File: config.mk
export PLATFORM = ihp-sg13g2
export DESIGN_NAME = agc_counter_sequencer
export DESIGN_NICKNAME = d
export VERILOG_FILES = /design/src/rtl/agc_ctr_pkg.sv /design/src/rtl/ones_comp_incdec.sv /design/src/rtl/agc_counter_sequencer.sv
export SDC_FILE = /design/constraint.sdc
export NUM_CORES = 1
export LEC_CHECK = 0
export ABC_CLOCK_PERIOD_IN_PS = 2800
export BUFFER_PORTS_ARGS = -buffer_cell sg13g2_buf_2
export CAP_MARGIN = 20
export CORE_AREA = 22 22 125 128
export DETAILED_ROUTE_END_ITERATION = 6
export DIE_AREA = 0 0 147 150
export PLACE_DENSITY = 0.81
export SETUP_SLACK_MARGIN = 0.3
export SLEW_MARGIN = 30
export SYNTH_ARGS = -nofsm -noshare
export SYNTH_HDL_FRONTEND = slang
export SYNTH_SLANG_ARGS = --single-unit
File: constraint.sdc
create_clock -name clock -period 2.8 [get_ports clock]
set_input_delay 0.14 -clock clock [delete_from_list [all_inputs] [get_ports clock]]
set_output_delay 0.14 -clock clock [all_outputs]
set_load 0.03 [all_outputs]
File: src/rtl/agc_ctr_pkg.sv
// Shared types and ones-complement constants for the AGC involuntary counter sequencer.
package agc_ctr_pkg;

    typedef enum logic [1:0] {
        IDLE  = 2'd0,
        READ  = 2'd1,
        MOD   = 2'd2,
        WRITE = 2'd3
    } ctr_state_t;

    typedef enum logic {
        DIR_INC = 1'b0,
        DIR_DEC = 1'b1
    } ctr_dir_t;

    localparam logic [14:0] POS_MAX  = 15'o37777;
    localparam logic [14:0] NEG_MAX  = 15'o40000;
    localparam logic [14:0] NEG_ZERO = 15'o77777;

    // Counter index width; covers the full 1..16 counter range.
    localparam int IDX_W = 4;

endpackage

File: src/rtl/ones_comp_incdec.sv
// 15-bit ones-complement increment/decrement with overflow detection.
module ones_comp_incdec
    import agc_ctr_pkg::*;
(
    input  logic [14:0] value,
    input  ctr_dir_t    dir,
    output logic [14:0] result,
    output logic        ovf
);

    always_comb begin
        result = value;
        ovf    = 1'b0;
        if (dir == DIR_INC) begin
            if (value == POS_MAX) begin
                result = 15'o00000;
                ovf    = 1'b1;
            end else if (value == NEG_ZERO) begin
                // -0 steps straight to +1, skipping +0
                result = 15'o00001;
            end else begin
                result = value + 15'd1;
            end
        end else begin
            if (value == NEG_MAX) begin
                result = NEG_ZERO;
                ovf    = 1'b1;
            end else if (value == 15'o00000) begin
                // +0 steps straight to -1, skipping -0
                result = 15'o77776;
            end else begin
                result = value - 15'd1;
            end
        end
    end

endmodule

File: src/rtl/agc_counter_sequencer.sv
// Services PINC/MINC requests with a stalled read-modify-write on the counter words,
// and owns the RAM port mux between the Core and agc_ram.
module agc_counter_sequencer
    import agc_ctr_pkg::*;
#(
    parameter int          NUM_CTR   = 8,
    parameter logic [10:0] BASE_ADDR = 11'o024
) (
    input  logic               clock,
    input  logic               reset,
    input  logic [NUM_CTR-1:0] pinc_req,
    input  logic [NUM_CTR-1:0] minc_req,
    input  logic               core_safe,
    input  logic [10:0]        core_ram_read_address,
    input  logic [10:0]        core_ram_write_address,
    input  logic [14:0]        core_ram_write_data,
    input  logic               core_ram_write_en,
    output logic [10:0]        ram_read_address,
    output logic [10:0]        ram_write_address,
    output logic [14:0]        ram_write_data,
    output logic               ram_write_en,
    input  logic [14:0]        ram_read_data,
    output logic               stall,
    output logic [NUM_CTR-1:0] overflow,
    output logic               drop_err
);

    ctr_state_t         state_reg, state_next;
    logic [NUM_CTR-1:0] pend_p_reg, pend_m_reg, pend_p_next, pend_m_next;
    logic [NUM_CTR-1:0] net_p, net_m, net_any, drop_vec;
    logic [IDX_W-1:0]   idx_reg, win_idx;
    logic               win_dec;
    ctr_dir_t           dir_reg;
    logic [14:0]        result_reg, calc_result;
    logic               ovf_reg, calc_ovf;
    logic               drop_err_reg;
    logic               start;
    logic [10:0]        ctr_addr;

    assign net_p   = pend_p_reg & ~pend_m_reg;
    assign net_m   = pend_m_reg & ~pend_p_reg;
    assign net_any = net_p | net_m;
    assign start   = (state_reg == IDLE) && (|net_any) && core_safe;

    // Lowest index wins: scan downward so the last hit is the smallest.
    always_comb begin
        win_idx = '0;
        win_dec = 1'b0;
        for (int i = NUM_CTR - 1; i >= 0; i--) begin
            if (net_any[i]) begin
                win_idx = IDX_W'(i);
                win_dec = net_m[i];
            end
        end
    end

    generate
        for (genvar gi = 0; gi < NUM_CTR; gi++) begin : g_ctr
            logic req_p, req_m, cancel, take, keep;
            assign req_p  = pinc_req[gi] & ~minc_req[gi];
            assign req_m  = minc_req[gi] & ~pinc_req[gi];
            assign cancel = pend_p_reg[gi] & pend_m_reg[gi];
            assign take   = start && (win_idx == IDX_W'(gi));
            assign keep   = ~cancel & ~take;
            // A new request wins over the clear, so a pulse during service re-pends.
            assign pend_p_next[gi] = (pend_p_reg[gi] & keep) | req_p;
            assign pend_m_next[gi] = (pend_m_reg[gi] & keep) | req_m;
            assign drop_vec[gi]    = (req_p & pend_p_reg[gi] & keep) |
                                     (req_m & pend_m_reg[gi] & keep);
            assign overflow[gi]    = (state_reg == WRITE) && ovf_reg &&
                                     (idx_reg == IDX_W'(gi));
        end
    endgenerate

    always_comb begin
        state_next = state_reg;
        case (state_reg)
            IDLE:    if (start) state_next = READ;
            READ:    state_next = MOD;
            MOD:     state_next = WRITE;
            WRITE:   state_next = IDLE;
            default: state_next = IDLE;
        endcase
    end

    ones_comp_incdec u_incdec (
        .value  (ram_read_data),
        .dir    (dir_reg),
        .result (calc_result),
        .ovf    (calc_ovf)
    );

    always_ff @(posedge clock) begin
        if (reset) begin
            state_reg    <= IDLE;
            pend_p_reg   <= '0;
            pend_m_reg   <= '0;
            idx_reg      <= '0;
            dir_reg      <= DIR_INC;
            result_reg   <= '0;
            ovf_reg      <= 1'b0;
            drop_err_reg <= 1'b0;
        end else begin
            state_reg  <= state_next;
            pend_p_reg <= pend_p_next;
            pend_m_reg <= pend_m_next;
            if (|drop_vec)
                drop_err_reg <= 1'b1;
            if (start) begin
                idx_reg <= win_idx;
                dir_reg <= win_dec ? DIR_DEC : DIR_INC;
            end
            if (state_reg == MOD) begin
                result_reg <= calc_result;
                ovf_reg    <= calc_ovf;
            end
        end
    end

    assign ctr_addr          = BASE_ADDR + 11'(idx_reg);
    assign stall             = (state_reg != IDLE);
    assign drop_err          = drop_err_reg;
    assign ram_read_address  = stall ? ctr_addr : core_ram_read_address;
    assign ram_write_address = (state_reg == WRITE) ? ctr_addr : core_ram_write_address;
    assign ram_write_data    = (state_reg == WRITE) ? result_reg : core_ram_write_data;
    assign ram_write_en      = stall ? (state_reg == WRITE) : (core_ram_write_en & ~reset);

endmodule
Yosys cells after proc, flatten, opt, wreduce, memory -nomap -nowiden
Cells that the tools add are included.

Flip-flop bits (word level): 40. Bits of input ports: 72. Output and inout port bits: 48. Logic and storage cells: 232.

$add $sub $neg: 3. Eq/ne operators: 21. Mux-type cells: 31. Bitwise logic cells: 143. Reduce and logical (&&, ||, !) cells: 26.

Operator list (number): $mux W15 (6); $and A1 B1 Y1 (81); $not A1 Y1 (33); $eq A4 B3 Y1 const B (8); $eq A15 B15 Y1 const B (2); $mux W4 (7); $or A1 B1 Y1 (24); $mux W11 (2); $logic_and A1 B1 Y1 (19); $and A8 B8 Y8 (2); $eq A4 B2 Y1 const B (4); $not A8 Y8 (2); $reduce_or A8 Y1 (2); $add A15 B1 Y15 const B (1); $eq A15 B14 Y1 const B (1); $logic_not A15 Y1 (1); $sub A15 B1 Y15 const B (1); $mux W1 (13); $eq A4 B1 Y1 const B (2); $logic_not A4 Y1 (2); $or A8 B8 Y8 (1); $pmux W2 S4 (1); $add A5 B4 Y6 const A (1); $eq A2 B2 Y1 const B (2); other kinds (6) (6).

Longest topological paths before layout
Gate-level depths: netlist of the first run.

Word-level depth: 18. Gate-level depth with buffers: 9. Depth with buffers taken out: 7.

Cells and area by module
From an unflattened synthesis of the first run, not the netlist that was laid out.

Cells, all modules: 392. Area, all modules: 5419.0 sq um.

By module, submodules not included: agc_counter_sequencer (times used 1, cells each 324, area an instance 4639.0 sq um, sequential area each 1910.6 sq um); ones_comp_incdec (times used 1, cells each 68, area an instance 780.0 sq um, sequential area each 0.0 sq um).

Worst setup path before layout of the first run
OpenSTA, ideal clock, no wires.

Path type: register -> register. Start: register pend_p_reg[3]. End: register drop_err_reg, in the netlist drop_err. Library setup time: 0.127 ns. Arrival time: 1.093 ns. Required time: 2.673 ns. Setup slack: 1.580 ns. Stages on the path, launching flop included: 8. Path buffers: 0. Clock period less this slack: 1.220 ns. Path through: dfrbpq_1 -> xnor2_1 -> nand4_1 -> nor4_2 -> nand2b_2 -> a22oi_1 -> and4_1 -> a21oi_1.

Cells in the longest elaborated chain, start to end: 14. Elaborated cells between the ends (all ways): 71. Those cells by class: eq/ne (7); mux (4); bitwise (47); reduce/logical (13).

RTL lines: start: declaration (line agc_counter_sequencer.sv:29) `logic [NUM_CTR-1:0] pend_p_reg, pend_m_reg, pend_p_next, pend_m_next;`; start signal: assignment (line agc_counter_sequencer.sv:105) `pend_p_reg <= pend_p_next;`; $not A8 Y8 (line agc_counter_sequencer.sv:41) `assign net_m = pend_m_reg & ~pend_p_reg;`; $and A8 B8 Y8 (line agc_counter_sequencer.sv:41); $or A8 B8 Y8 (line agc_counter_sequencer.sv:42) `assign net_any = net_p | net_m;`; $mux W4 (4 in a row) (line agc_counter_sequencer.sv:50) `if (net_any[i]) begin`; $eq A4 B1 Y1, or another cell as far along (line agc_counter_sequencer.sv:63) `assign take = start && (win_idx == IDX_W'(gi));`; $logic_and A1 B1 Y1 (line agc_counter_sequencer.sv:63); $not A1 Y1 (line agc_counter_sequencer.sv:64) `assign keep = ~cancel & ~take;`; $and A1 B1 Y1 (line agc_counter_sequencer.sv:64); $and A1 B1 Y1 (on tied branches) (line agc_counter_sequencer.sv:68, agc_counter_sequencer.sv:69); $or A1 B1 Y1 (line agc_counter_sequencer.sv:68) `assign drop_vec[gi] = (req_p & pend_p_reg[gi] & keep) |`; $reduce_or A8 Y1 * (line agc_counter_sequencer.sv:107) `if (|drop_vec)`; end signal: assignment (line agc_counter_sequencer.sv:102) `drop_err_reg <= 1'b0;`; end signal: assignment (line agc_counter_sequencer.sv:108) `drop_err_reg <= 1'b1;`; end: declaration (line agc_counter_sequencer.sv:36) `logic drop_err_reg;`.

Mark *: on every way between the ends. The rest lies on a longest branch, timed or not. A chain may end at the register's enable or synchronous reset.

Worst setup path in the final report of the first run
Start: register state_reg[0]. End: output ram_write_data[6].

Cells in the longest elaborated chain, start to end: 2.

RTL lines: start: declaration (line agc_counter_sequencer.sv:28) `ctr_state_t state_reg, state_next;`; start signal: assignment (line agc_counter_sequencer.sv:104) `state_reg <= state_next;`; $eq A2 B2 Y1 (line agc_counter_sequencer.sv:125) `assign ram_write_data = (state_reg == WRITE) ? result_reg : core_ram_write_data;`; $mux W15 (line agc_counter_sequencer.sv:125); end: declaration (line agc_counter_sequencer.sv:20) `output logic [14:0] ram_write_data,`.

No other way between the ends.

==> impl_metrics.py, run 1 <==
metrics = {
    "routing": {
        "first_pass_iters": 4,
        "drt_iter0_drc": 146,
        "via_count": 3018,
        "wirelength_um": 12730,
        "wire_per_inst_um": 23.09,
        "ant_nets": 0,
        "drcViolationCount": 0,
        "viasPerCell": 5.477,
    },
    "cts": {
        "cts.clk_slew.worst_paths_ns": 0.04,
        "cts-root-buf": "buf_4",
        "clock_latency_ns": 0.23,
        "clockBufferDepth": 2,
        "cts-buffers-inserted": 9,
        "cts_tree": "done",
        "htreeDepth": 3,
        "cts_setup_buffers": 0,
        "cts_resized": 0,
        "ctsHoldBuffers": 0,
        "clock-sinks": 39,
    },
    "pwr": {
        "power.density_nw_per_um2": 208.6,
        "finalPower_mw": 1.410,
        "power.leakage_nw": 261.7,
        "combinationalPowerShare_pct": 23.9,
        "pwr-share-seq_pct": 58.6,
        "p_int_mw": 1.061,
        "clkPwrFrac_pct": 17.5,
        "p_sw_mw": 0.3487,
        "switching_share_pct": 24.72,
        "max-vdd-ir-drop_mv": 2.490,
    },
    "critical_path": {
        "reg2reg_depth": 7,
        "crit_required_ns": 2.66,
        "critPathBufInv": 3,
        "start_kind": "register",
        "end_kind": "output port",
        "critPathTopFamily": "buffers and inverters",
        "r2r_end": "drop_err$_SDFFE_PP0P_",
        "slowest_stage": "buf_1",
        "r2r_slack_ns": 1.37,
        "critical_path_class": "reg2out",
        "crit_path_max_incr_delay_ns": 0.27,
        "cp_max_fo": 8,
        "regToRegStartpoint": "pend_m_reg[6]$_SDFF_PP0_",
        "path_cells": "nand2_1, buf_1, buf_1, mux2_1, buf_2",
        "crit_top_cell": "buf_1",
        "cp.arrival_ns": 1.51,
    },
    "synthesis": {
        "synthMostInstantiatedCell": "nand2_1",
        "synth_area_um2": 5380,
        "yosys_warnings": 1,
        "ys_seq_area_share_pct": 35.52,
        "synth_area_leader_cell": "dfrbpq_1",
        "ys_top_cells_by_count": "56 x nand2_1, 43 x a21oi_1, 39 x dfrbpq_1",
        "synth_area_leaders": "dfrbpq_1 36%, nand2_1 7.6%, a21oi_1 7.3%, mux2_1 6.7%, xnor2_1 4.9%",
        "syn_inst": 390,
        "avgSynthCellArea_um2": 13.79,
        "ys_seq_elements": 39,
        "synthDistinctLibCells": 35,
        "synth_top_area_share_pct": 35.52,
        "synth_flop_cell": "dfrbpq_1",
    },
    "finish": {
        "n_antenna_cell": 0,
        "drive_gt1_share_pct": 25.23,
        "multi_input_area_um2": 3163,
        "largest_reg_flops": 15,
        "fill_cells": 588,
        "seq_area_um2": 1911,
        "fin_nets": 624,
        "synthToLayoutAreaGrowth_pct": 25.63,
    },
    "status": {
        "outcome": "finished clean",
    },
    "sta": {
        "min_period_ns": 1.648,
        "period_share_pct": 58.86,
        "fmax_mhz": 606.8,
        "hold_viol": 0,
        "relSlewSlack_pct": 87.38,
        "finClkSkew_ns": 0.005141,
        "tightest_slew_ns": 0.3164,
        "setup_tns_ns": 0,
        "rsz0062_at_grt": "false",
        "setup_violations": 0,
        "drv_fanout": 0,
        "slew_viol_final": 0,
    },
    "die": {
        "die_h_um": 150,
        "die_area_um2": 22050,
        "placementRows": 27,
        "io_pins": 120,
        "n_tap_cell": 0,
        "die_w_um": 147,
        "start_util_pct": 51.32,
        "core_um2": 10480,
    },
    "placed_design": {
        "place.gp.congestion": 0.6491,
        "port_buffers": 119,
        "hpwl_um": 10870,
    },
    "global_route": {
        "grt_util_metal4_pct": 0,
        "grt_pass1_wl_um": 19480,
        "track_usage_pct": 7.860,
        "grt_max_degree": 9,
        "antenna_found_initial": 0,
        "overflow": 0,
        "use_metal3_pct": 12.83,
        "globalRoute.busiestLayer": "Metal2",
        "grt_pass1_vias": 3100,
        "use_metal2_pct": 19.43,
    },
    "min_path": {
        "holdPathEnd": "ovf_reg$_SDFFE_PP0P_",
        "whs_path_depth": 2,
        "hold_start": "reset",
        "hold_class": "in2reg",
    },
    "run": {
        "maxCapViolCount": 0,
    },
}
[metal layers]
layer | vias to the layer above | routed length, um | part of all wire (%)
Metal3 | 44 | 6086 | 48
Metal1 | 1631 | - | -
Metal2 | 1343 | 6379 | 50
Metal4 | 0 | 259 | 2.0
Metal5 | - | 0 | 0
[worst max-delay path by stage]
stage                         startpoint                         end  slack (ns)  cells past startpoint
2_1_floorplan   pend_p_reg[3]$_SDFF_PP0_       drop_err$_SDFFE_PP0P_        1.58                      7
3_3_place_gp            ram_read_data[3]        ovf_reg$_SDFFE_PP0P_        1.46                      8
3_5_place_dp        dir_reg$_SDFFE_PP0P_  result_reg[0]$_SDFFE_PP0P_        1.40                      6
4_1_cts        state_reg[0]$_SDFFE_PP0P_           ram_write_data[6]        1.14                      5
5_1_grt        state_reg[0]$_SDFFE_PP0P_           ram_write_data[6]        1.04                      5
6_report       state_reg[0]$_SDFFE_PP0P_           ram_write_data[6]        1.15                      5
[metrics by stage]
step / instance area [um^2] / hold slack [ns] / instances / setup WS [ns] / utilization [%]
final: 6759 / 0.07005 / 551 / 1.152 / 64.47
after global routing: 6759 / 0.05444 / 551 / 1.035 / 64.47
after CTS: 6759 / 0.06303 / 551 / 1.140 / 64.47
after detailed placement: 6623 / 0.2888 / 541 / 1.401 / 63.17
after global placement: 6623 / 0.2787 / 541 / 1.461 / 63.17
after floorplan: 5655 / 0.2499 / 428 / 1.580 / -
[logic make-up (layout without fill, tap and decap cells)]
group,after synthesis,count (layout),share of synthesized area (%)
buf+inv,36,159,5.565
xor+xnor,24,24,6.476
other cells,1,39,0.1349
compound gates,77,77,13.62
simple gates,192,192,31.57
flops,39,39,35.52
mux,21,21,7.117
[power by group through the flow]
stage	clock network, mW	registers (mW)	logic (mW)
2_1_floorplan	0	0.825	0.233
3_3_place_gp	0	0.834	0.326
3_5_place_dp	0	0.836	0.333
4_1_cts	0.254	0.826	0.335
5_1_grt	0.276	0.829	0.366
6_report	0.247	0.827	0.336
[area by class of cell]
class                           count  share of cell area (%)
Inverter                           17                   1.369
Multi-Input combinational cell    314                   46.79
Clock buffer                        9                   1.933
Timing Repair Buffer              132                   17.37
Sequential cell                    39                   28.27
Tie cell                           39                   4.188
Clock inverter                      1                 0.08054
[cells in the final DEF (no fill, tap or decap), types with 2 or more instances in the layout]
| cell | Yosys | layout |
|---|---|---|
| nor2_1 | 29 | 29 |
| nand2b_1 | 17 | 17 |
| mux2_1 | 20 | 20 |
| xor2_1 | 6 | 6 |
| nor4_2 | 4 | 4 |
| inv_1 | 17 | 18 |
| nor2b_1 | 23 | 23 |
| nand3_1 | 8 | 8 |
| nand4_1 | 8 | 8 |
| a21oi_1 | 43 | 43 |
| nand2_1 | 56 | 56 |
| dfrbpq_1 | 39 | 39 |
| buf_2 | 1 | 119 |
| nor2_2 | 2 | 2 |
| and2_1 | 19 | 19 |
| nor3_1 | 9 | 9 |
| buf_4 | 4 | 9 |
| or2_1 | 5 | 5 |
| o21ai_1 | 21 | 21 |
| a22oi_1 | 10 | 10 |
| xnor2_1 | 18 | 18 |
| nor4_1 | 4 | 4 |
| a221oi_1 | 2 | 2 |
| tiehi | 1 | 39 |
| buf_1 | 13 | 13 |
| and4_1 | 2 | 2 |
Power figures use the tool's default switching activity.
==> run 2: changes to the inputs <==
--- a/config.mk
+++ b/config.mk
@@ -5,13 +5,13 @@
 export SDC_FILE = /design/constraint.sdc
 export NUM_CORES = 1
 export LEC_CHECK = 0
-export ABC_CLOCK_PERIOD_IN_PS = 2800
+export ABC_CLOCK_PERIOD_IN_PS = 1500
 export BUFFER_PORTS_ARGS = -buffer_cell sg13g2_buf_2
 export CAP_MARGIN = 20
-export CORE_AREA = 22 22 125 128
+export CORE_AREA = 22 22 130 133
 export DETAILED_ROUTE_END_ITERATION = 6
-export DIE_AREA = 0 0 147 150
-export PLACE_DENSITY = 0.81
+export DIE_AREA = 0 0 152 155
+export PLACE_DENSITY = 0.78
 export SETUP_SLACK_MARGIN = 0.3
 export SLEW_MARGIN = 30
 export SYNTH_ARGS = -nofsm -noshare
==> constraint.sdc (replaced) <==
create_clock -name clock -period 1.5 [get_ports clock]
set_input_delay 0.075 -clock clock [delete_from_list [all_inputs] [get_ports clock]]
set_output_delay 0.075 -clock clock [all_outputs]
set_load 0.03 [all_outputs]
==> run 2 against run 1 <==
  * Via count grew 5.4%
  * Register-to-register slack lost 1.1 ns
  * Die area grew 6.8%
  * Sequential power grew 87%
  * Combinational power grew 110%
  * Global-route usage shrank 0.27 points
  * Cell count grew 7.4%
==> impl_metrics.py, run 2 (synthesized netlist as in run 1, its figures left out) <==
metrics = {
    "global_route": {
        "overflow": 0,
        "track_usage_pct": 7.589,
        "antenna_found_initial": 0,
        "grt_pass1_vias": 3218,
        "grt_max_degree": 9,
        "grt_pass1_wl_um": 20330,
    },
    "placed_design": {
        "place.gp.congestion": 0.6277,
        "hpwl_um": 10890,
        "port_buffers": 119,
        "dpl.cell_count": 544,
    },
    "cts": {
        "ctsHoldBuffers": 0,
        "clockBufferDepth": 2,
        "cts-buffers-inserted": 9,
        "clock_latency_ns": 0.22,
        "cts-root-buf": "buf_4",
        "clock-sinks": 39,
        "htreeDepth": 3,
        "cts_tree": "done",
        "cts.clk_slew.worst_paths_ns": 0.04,
    },
    "die": {
        "die_w_um": 152,
        "die_h_um": 155,
        "placementRows": 29,
        "die_area_um2": 23560,
        "core_um2": 11790,
        "io_pins": 120,
        "start_util_pct": 45.64,
        "n_tap_cell": 0,
    },
    "status": {
        "outcome": "finished clean",
    },
    "sta": {
        "tightest_slew_ns": 0.2597,
        "min_period_ns": 1.264,
        "rsz0062_at_grt": "true",
        "hold_viol": 0,
        "relSlewSlack_pct": 89.64,
        "fmax_mhz": 791.3,
        "setup_tns_ns": 0,
        "drv_fanout": 0,
        "setup_violations": 0,
        "period_share_pct": 84.25,
        "slew_viol_final": 0,
        "finClkSkew_ns": 0.004934,
    },
    "pwr": {
        "p_sw_mw": 0.6820,
        "clkPwrFrac_pct": 17.1,
        "max-vdd-ir-drop_mv": 5.096,
        "power.density_nw_per_um2": 377.5,
        "power.leakage_nw": 318.3,
        "p_int_mw": 2.039,
        "pwr-share-seq_pct": 56.9,
        "switching_share_pct": 25.06,
        "combinationalPowerShare_pct": 26.1,
    },
    "routing": {
        "via_count": 3182,
        "highest-signal-layer": "Metal4",
        "ant_nets": 0,
        "wl_metal3_um": 5611,
        "wirelength_um": 13320,
        "routed-wl-metal4_um": 376,
        "wire_per_inst_um": 22.50,
        "drt_iter0_drc": 153,
        "drcViolationCount": 0,
        "first_pass_iters": 4,
        "viasPerCell": 5.375,
        "wl_metal2_um": 7333,
    },
    "finish": {
        "layout_commonest_cell": "buf_2",
        "final_cells": 592,
        "n_antenna_cell": 0,
        "fin_nets": 665,
        "drive_gt1_share_pct": 31.42,
        "seq_area_um2": 1936,
        "fill_cells": 681,
        "multi_input_area_um2": 3250,
        "largest_reg_flops": 15,
        "final_cell_mix": "133 x buf_2, 50 x nand2_1, 40 x a21oi_1",
        "synthToLayoutAreaGrowth_pct": 34.00,
    },
    "critical_path": {
        "critPathBufInv": 9,
        "end_kind": "register",
        "critical_path_class": "reg2reg",
        "slowest_stage": "dfrbpq_2",
        "cp.arrival_ns": 1.36,
        "path_cells": "xnor2_1, buf_1, buf_1, buf_1, buf_1, buf_1, buf_1, buf_1, buf_1, buf_2, nand2_2, nand3_1, a21oi_1",
        "crit_path_max_incr_delay_ns": 0.20,
        "critPathTopFamily": "buffers and inverters",
        "start_kind": "register",
        "crit_top_cell": "buf_1",
        "cp_max_fo": 3,
        "crit_required_ns": 1.59,
    },
    "run": {
        "maxCapViolCount": 0,
    },
    "min_path": {
        "hold_class": "in2reg",
    },
}
## run 2: changes by cell type in the layout (fill, tap and decap cells not counted), sizes merged
cell and change:
buf +41
## run 2: cell type report
type | instances | area share (%)
multi-input cells | 314 | 45.08
clock buffers | 9 | 1.812
tie cells | 39 | 3.927
inverters | 17 | 1.284
clock inverters | 1 | 0.07551
repair buffers | 173 | 20.97
flip-flops and latches | 39 | 26.86
## run 2: timing repair
item | CTS | global route
setup buffers | 18 | 20
setup endpoints to repair | 41 | 55
pin swaps | 9 | 17
gates resized for setup | 7 | 40
cloned | 0 | 0
## run 2: layer usage
metal   track usage, %  vias to the layer above
Metal5               0                        -
Metal3           11.68                       67
Metal2           19.74                     1402
Metal4               0                        0
Metal1               -                     1713
## run 2: final timing paths
| kind | slack (ns) | start | endpoint | cells after the start |
|---|---|---|---|---|
| max | 0.24 | pend_m_reg[1]$_SDFF_PP0_ | idx_reg[0]$_SDFFE_PP0P_ | 13 |
| min | 0.05 | pinc_req[1] | pend_m_reg[1]$_SDFF_PP0_ | 4 |
| max reg2reg | 0.24 | pend_m_reg[1]$_SDFF_PP0_ | idx_reg[0]$_SDFFE_PP0P_ | 13 |
| min reg2reg | 0.30 | result_reg[11]$_SDFFE_PP0P_ | result_reg[11]$_SDFFE_PP0P_ | 2 |
## run 2: worst min-delay path, stage by stage
cell	delay, ns
buf_2	0.05
nor2b_1	0.04
a21oi_1	0.04
nor2_1	0.03
## run 2: metrics by stage
step	utilization (%)	power (mW)	hold WS [ns]	setup slack, ns	area, um^2
2_1_floorplan	-	1.973	0.1849	0.3097	5655
3_3_place_gp	56.39	2.168	0.2648	0.2240	6646
3_5_place_dp	56.39	2.184	0.2839	0.1931	6646
4_1_cts	58.87	2.675	0.03718	0.2376	6938
5_1_grt	61.16	2.844	0.03396	0.1125	7209
6_report	61.16	2.722	0.05197	0.2362	7209
## run 2: power groups by stage
stage          Clock, mW  Combinational (mW)  Sequential [mW]
3_3_place_gp           0               0.612             1.56
2_1_floorplan          0               0.434             1.54
6_report           0.464               0.710             1.55
3_5_place_dp           0               0.624             1.56
5_1_grt            0.520               0.772             1.55
4_1_cts            0.481               0.651             1.54
==> run 3: changes to the inputs <==
--- a/config.mk
+++ b/config.mk
@@ -5,13 +5,13 @@
 export SDC_FILE = /design/constraint.sdc
 export NUM_CORES = 1
 export LEC_CHECK = 0
-export ABC_CLOCK_PERIOD_IN_PS = 1500
+export ABC_CLOCK_PERIOD_IN_PS = 1200
 export BUFFER_PORTS_ARGS = -buffer_cell sg13g2_buf_2
 export CAP_MARGIN = 20
-export CORE_AREA = 22 22 130 133
+export CORE_AREA = 22 22 125 128
 export DETAILED_ROUTE_END_ITERATION = 6
-export DIE_AREA = 0 0 152 155
-export PLACE_DENSITY = 0.78
+export DIE_AREA = 0 0 147 150
+export PLACE_DENSITY = 0.81
 export SETUP_SLACK_MARGIN = 0.3
 export SLEW_MARGIN = 30
 export SYNTH_ARGS = -nofsm -noshare
==> constraint.sdc (replaced) <==
create_clock -name clock -period 1.2 [get_ports clock]
set_input_delay 0.06 -clock clock [delete_from_list [all_inputs] [get_ports clock]]
set_output_delay 0.06 -clock clock [all_outputs]
set_load 0.03 [all_outputs]
==> run 3 against run 2 <==
  * The run now ends with setup timing unresolved
  * Sequential share of layout area decreased by 5.2 points
  * Hold slack got worse by 0.021 ns
  * Cell area increased by 24%
  * Clock skew increased by 0.00060 ns
  * Critical path depth decreased by 5
  * Count of clock-buffer cells in the layout increased by 5
  * Combinational power increased by 87%
  * Flip-flop and latch count unchanged
  * Total power increased by 44%
  * Worst setup slack got worse by 0.38 ns
  * Critical endpoint is now idx_reg[2]$_SDFFE_PP0P_
==> impl_metrics.py, run 3 (synthesized netlist as in run 1, its figures left out) <==
metrics = {
    "sta": {
        "min_period_ns": 1.340,
        "period_share_pct": 111.6,
        "slew_viol_final": 0,
        "tightest_slew_ns": 0.2531,
        "setup_violations": 14,
        "rsz0062_at_grt": "true",
        "fmax_mhz": 746.5,
        "finClkSkew_ns": 0.005538,
        "relSlewSlack_pct": 89.91,
        "hold_viol": 0,
        "drv_fanout": 0,
        "setup_slack_ns": -0.1395,
    },
    "die": {
        "core_um2": 10480,
        "start_util_pct": 51.32,
        "placementRows": 27,
        "die_h_um": 150,
        "die_area_um2": 22050,
        "io_pins": 120,
        "n_tap_cell": 0,
        "die_w_um": 147,
    },
    "pwr": {
        "power.leakage_nw": 196.4,
        "p_sw_mw": 1.034,
        "p_int_mw": 2.887,
        "combinationalPowerShare_pct": 33.8,
        "power.density_nw_per_um2": 437.8,
        "max-vdd-ir-drop_mv": 4.806,
        "clkPwrFrac_pct": 17.0,
        "switching_share_pct": 26.37,
        "pwr-share-seq_pct": 49.2,
    },
    "finish": {
        "fill_cells": 339,
        "layout_commonest_cell": "buf_2",
        "synthToLayoutAreaGrowth_pct": 66.48,
        "drive_gt1_share_pct": 40.33,
        "fin_nets": 725,
        "n_antenna_cell": 0,
        "final_cell_mix": "106 x buf_2, 72 x buf_1, 51 x buf_8",
        "largest_reg_flops": 15,
        "final_core_util_pct": 85.43,
    },
    "cts": {
        "cts-buffers-inserted": 9,
        "cts.clk_slew.worst_paths_ns": 0.05,
        "clock_latency_ns": 0.23,
        "cts_tree": "done",
        "htreeDepth": 3,
        "clock-sinks": 39,
        "cts-root-buf": "buf_4",
        "clockBufferDepth": 2,
    },
    "routing": {
        "via_count": 3920,
        "viasPerCell": 5.967,
        "ant_nets": 0,
        "drt_iter0_drc": 457,
        "first_pass_iters": 5,
        "wirelength_um": 18380,
        "drcViolationCount": 0,
        "wire_per_inst_um": 27.98,
    },
    "global_route": {
        "overflow": 0,
        "grt_max_degree": 9,
        "grt_pass1_wl_um": 23980,
        "grt_pass1_vias": 3516,
        "track_usage_pct": 9.825,
        "antenna_found_initial": 0,
    },
    "placed_design": {
        "post-place-ws_ns": -0.06087,
        "hpwl_um": 11060,
        "port_buffers": 119,
        "place.gp.congestion": 0.6587,
    },
    "min_path": {
        "hold_class": "in2reg",
    },
    "status": {
        "violations": "setup timing",
        "outcome": "finished, violations left",
    },
    "critical_path": {
        "start_kind": "register",
        "cp.arrival_ns": 1.46,
        "r2r_slack_ns": -0.14,
        "crit_required_ns": 1.32,
        "cp_max_fo": 5,
        "end_kind": "register",
        "critical_path_class": "reg2reg",
    },
    "run": {
        "maxCapViolCount": 0,
    },
}
[run 3: changes by cell type in the layout (fill, tap and decap cells not counted), moves of 9 or more]
| cell | previous run | this run |
|---|---|---|
| buf_8 | 0 | 51 |
| buf_1 | 38 | 72 |
| buf_2 | 133 | 106 |
| a21oi_1 | 40 | 28 |
| a21oi_2 | 4 | 16 |
| nand2_1 | 50 | 39 |
| nand2_2 | 7 | 18 |
| nor2_1 | 28 | 19 |
| nor2_2 | 3 | 12 |
[run 3: critical path, stage by stage (launching register included)]
cell      delay, ns
dfrbpq_2       0.20
xnor2_1        0.16
nand4_1        0.21
buf_1          0.11
buf_1          0.08
o21ai_1        0.16
nor2_2         0.11
o21ai_1        0.13
inv_1          0.07
[run 3: path summary, 6_finish.rpt]
check / start / to / depth (start not counted)
max reg2reg: pend_m_reg[0]$_SDFF_PP0_ / idx_reg[2]$_SDFFE_PP0P_ / 8
min reg2reg: result_reg[8]$_SDFFE_PP0P_ / result_reg[8]$_SDFFE_PP0P_ / 2
min: minc_req[2] / pend_p_reg[2]$_SDFF_PP0_ / 4
max: pend_m_reg[0]$_SDFF_PP0_ / idx_reg[2]$_SDFFE_PP0P_ / 8
[run 3: per-stage QoR]
stage	instances	cell area (um^2)	TNS, ns	hold slack [ns]	power [mW]
floorplan	428	5710	0	0.1718	2.478
global placement	577	6924	0	0.2001	2.746
detailed placement	577	6924	-0.06928	0.2113	2.766
CTS	635	8546	-0.009240	0.004753	3.747
global route	657	8956	-2.689	0.01669	4.054
finish	657	8956	-1.044	0.03058	3.920
[run 3: power groups by stage]
stage | combinational (mW) | sequential [mW] | clock, mW
3_5_place_dp | 0.828 | 1.94 | 0
6_report | 1.33 | 1.93 | 0.665
2_1_floorplan | 0.552 | 1.93 | 0
3_3_place_gp | 0.811 | 1.94 | 0
5_1_grt | 1.40 | 1.93 | 0.720
4_1_cts | 1.16 | 1.92 | 0.661
[run 3: layout make-up]
class | count | area (um^2) | area share (%)
flip-flops and latches | 39 | 1936 | 21.62
tie cells | 39 | 283.0 | 3.160
clock buffers | 14 | 166.9 | 1.864
inverters | 17 | 121.6 | 1.357
clock inverters | 1 | 5.443 | 0.06078
multi-input cells | 314 | 3442 | 38.43
repair buffers | 233 | 3001 | 33.51
[run 3: timing repair]
item | CTS | global route
hold buffers | 1 | 1
setup buffers | 42 | 21
endpoints found under the setup margin | 81 | 81
pin swaps | 71 | 41
gates resized for setup | 177 | 50
endpoints found under the hold margin | 1 | 1
[run 3: routing by layer]
layer   global-route usage (%)  up-vias  routed length, um
Metal1                       -     1843                  -
Metal2                   26.88     1825               9650
Metal3                   13.99      244               7303
Metal4                  0.1727        8               1370
Metal5                       0        -                 55
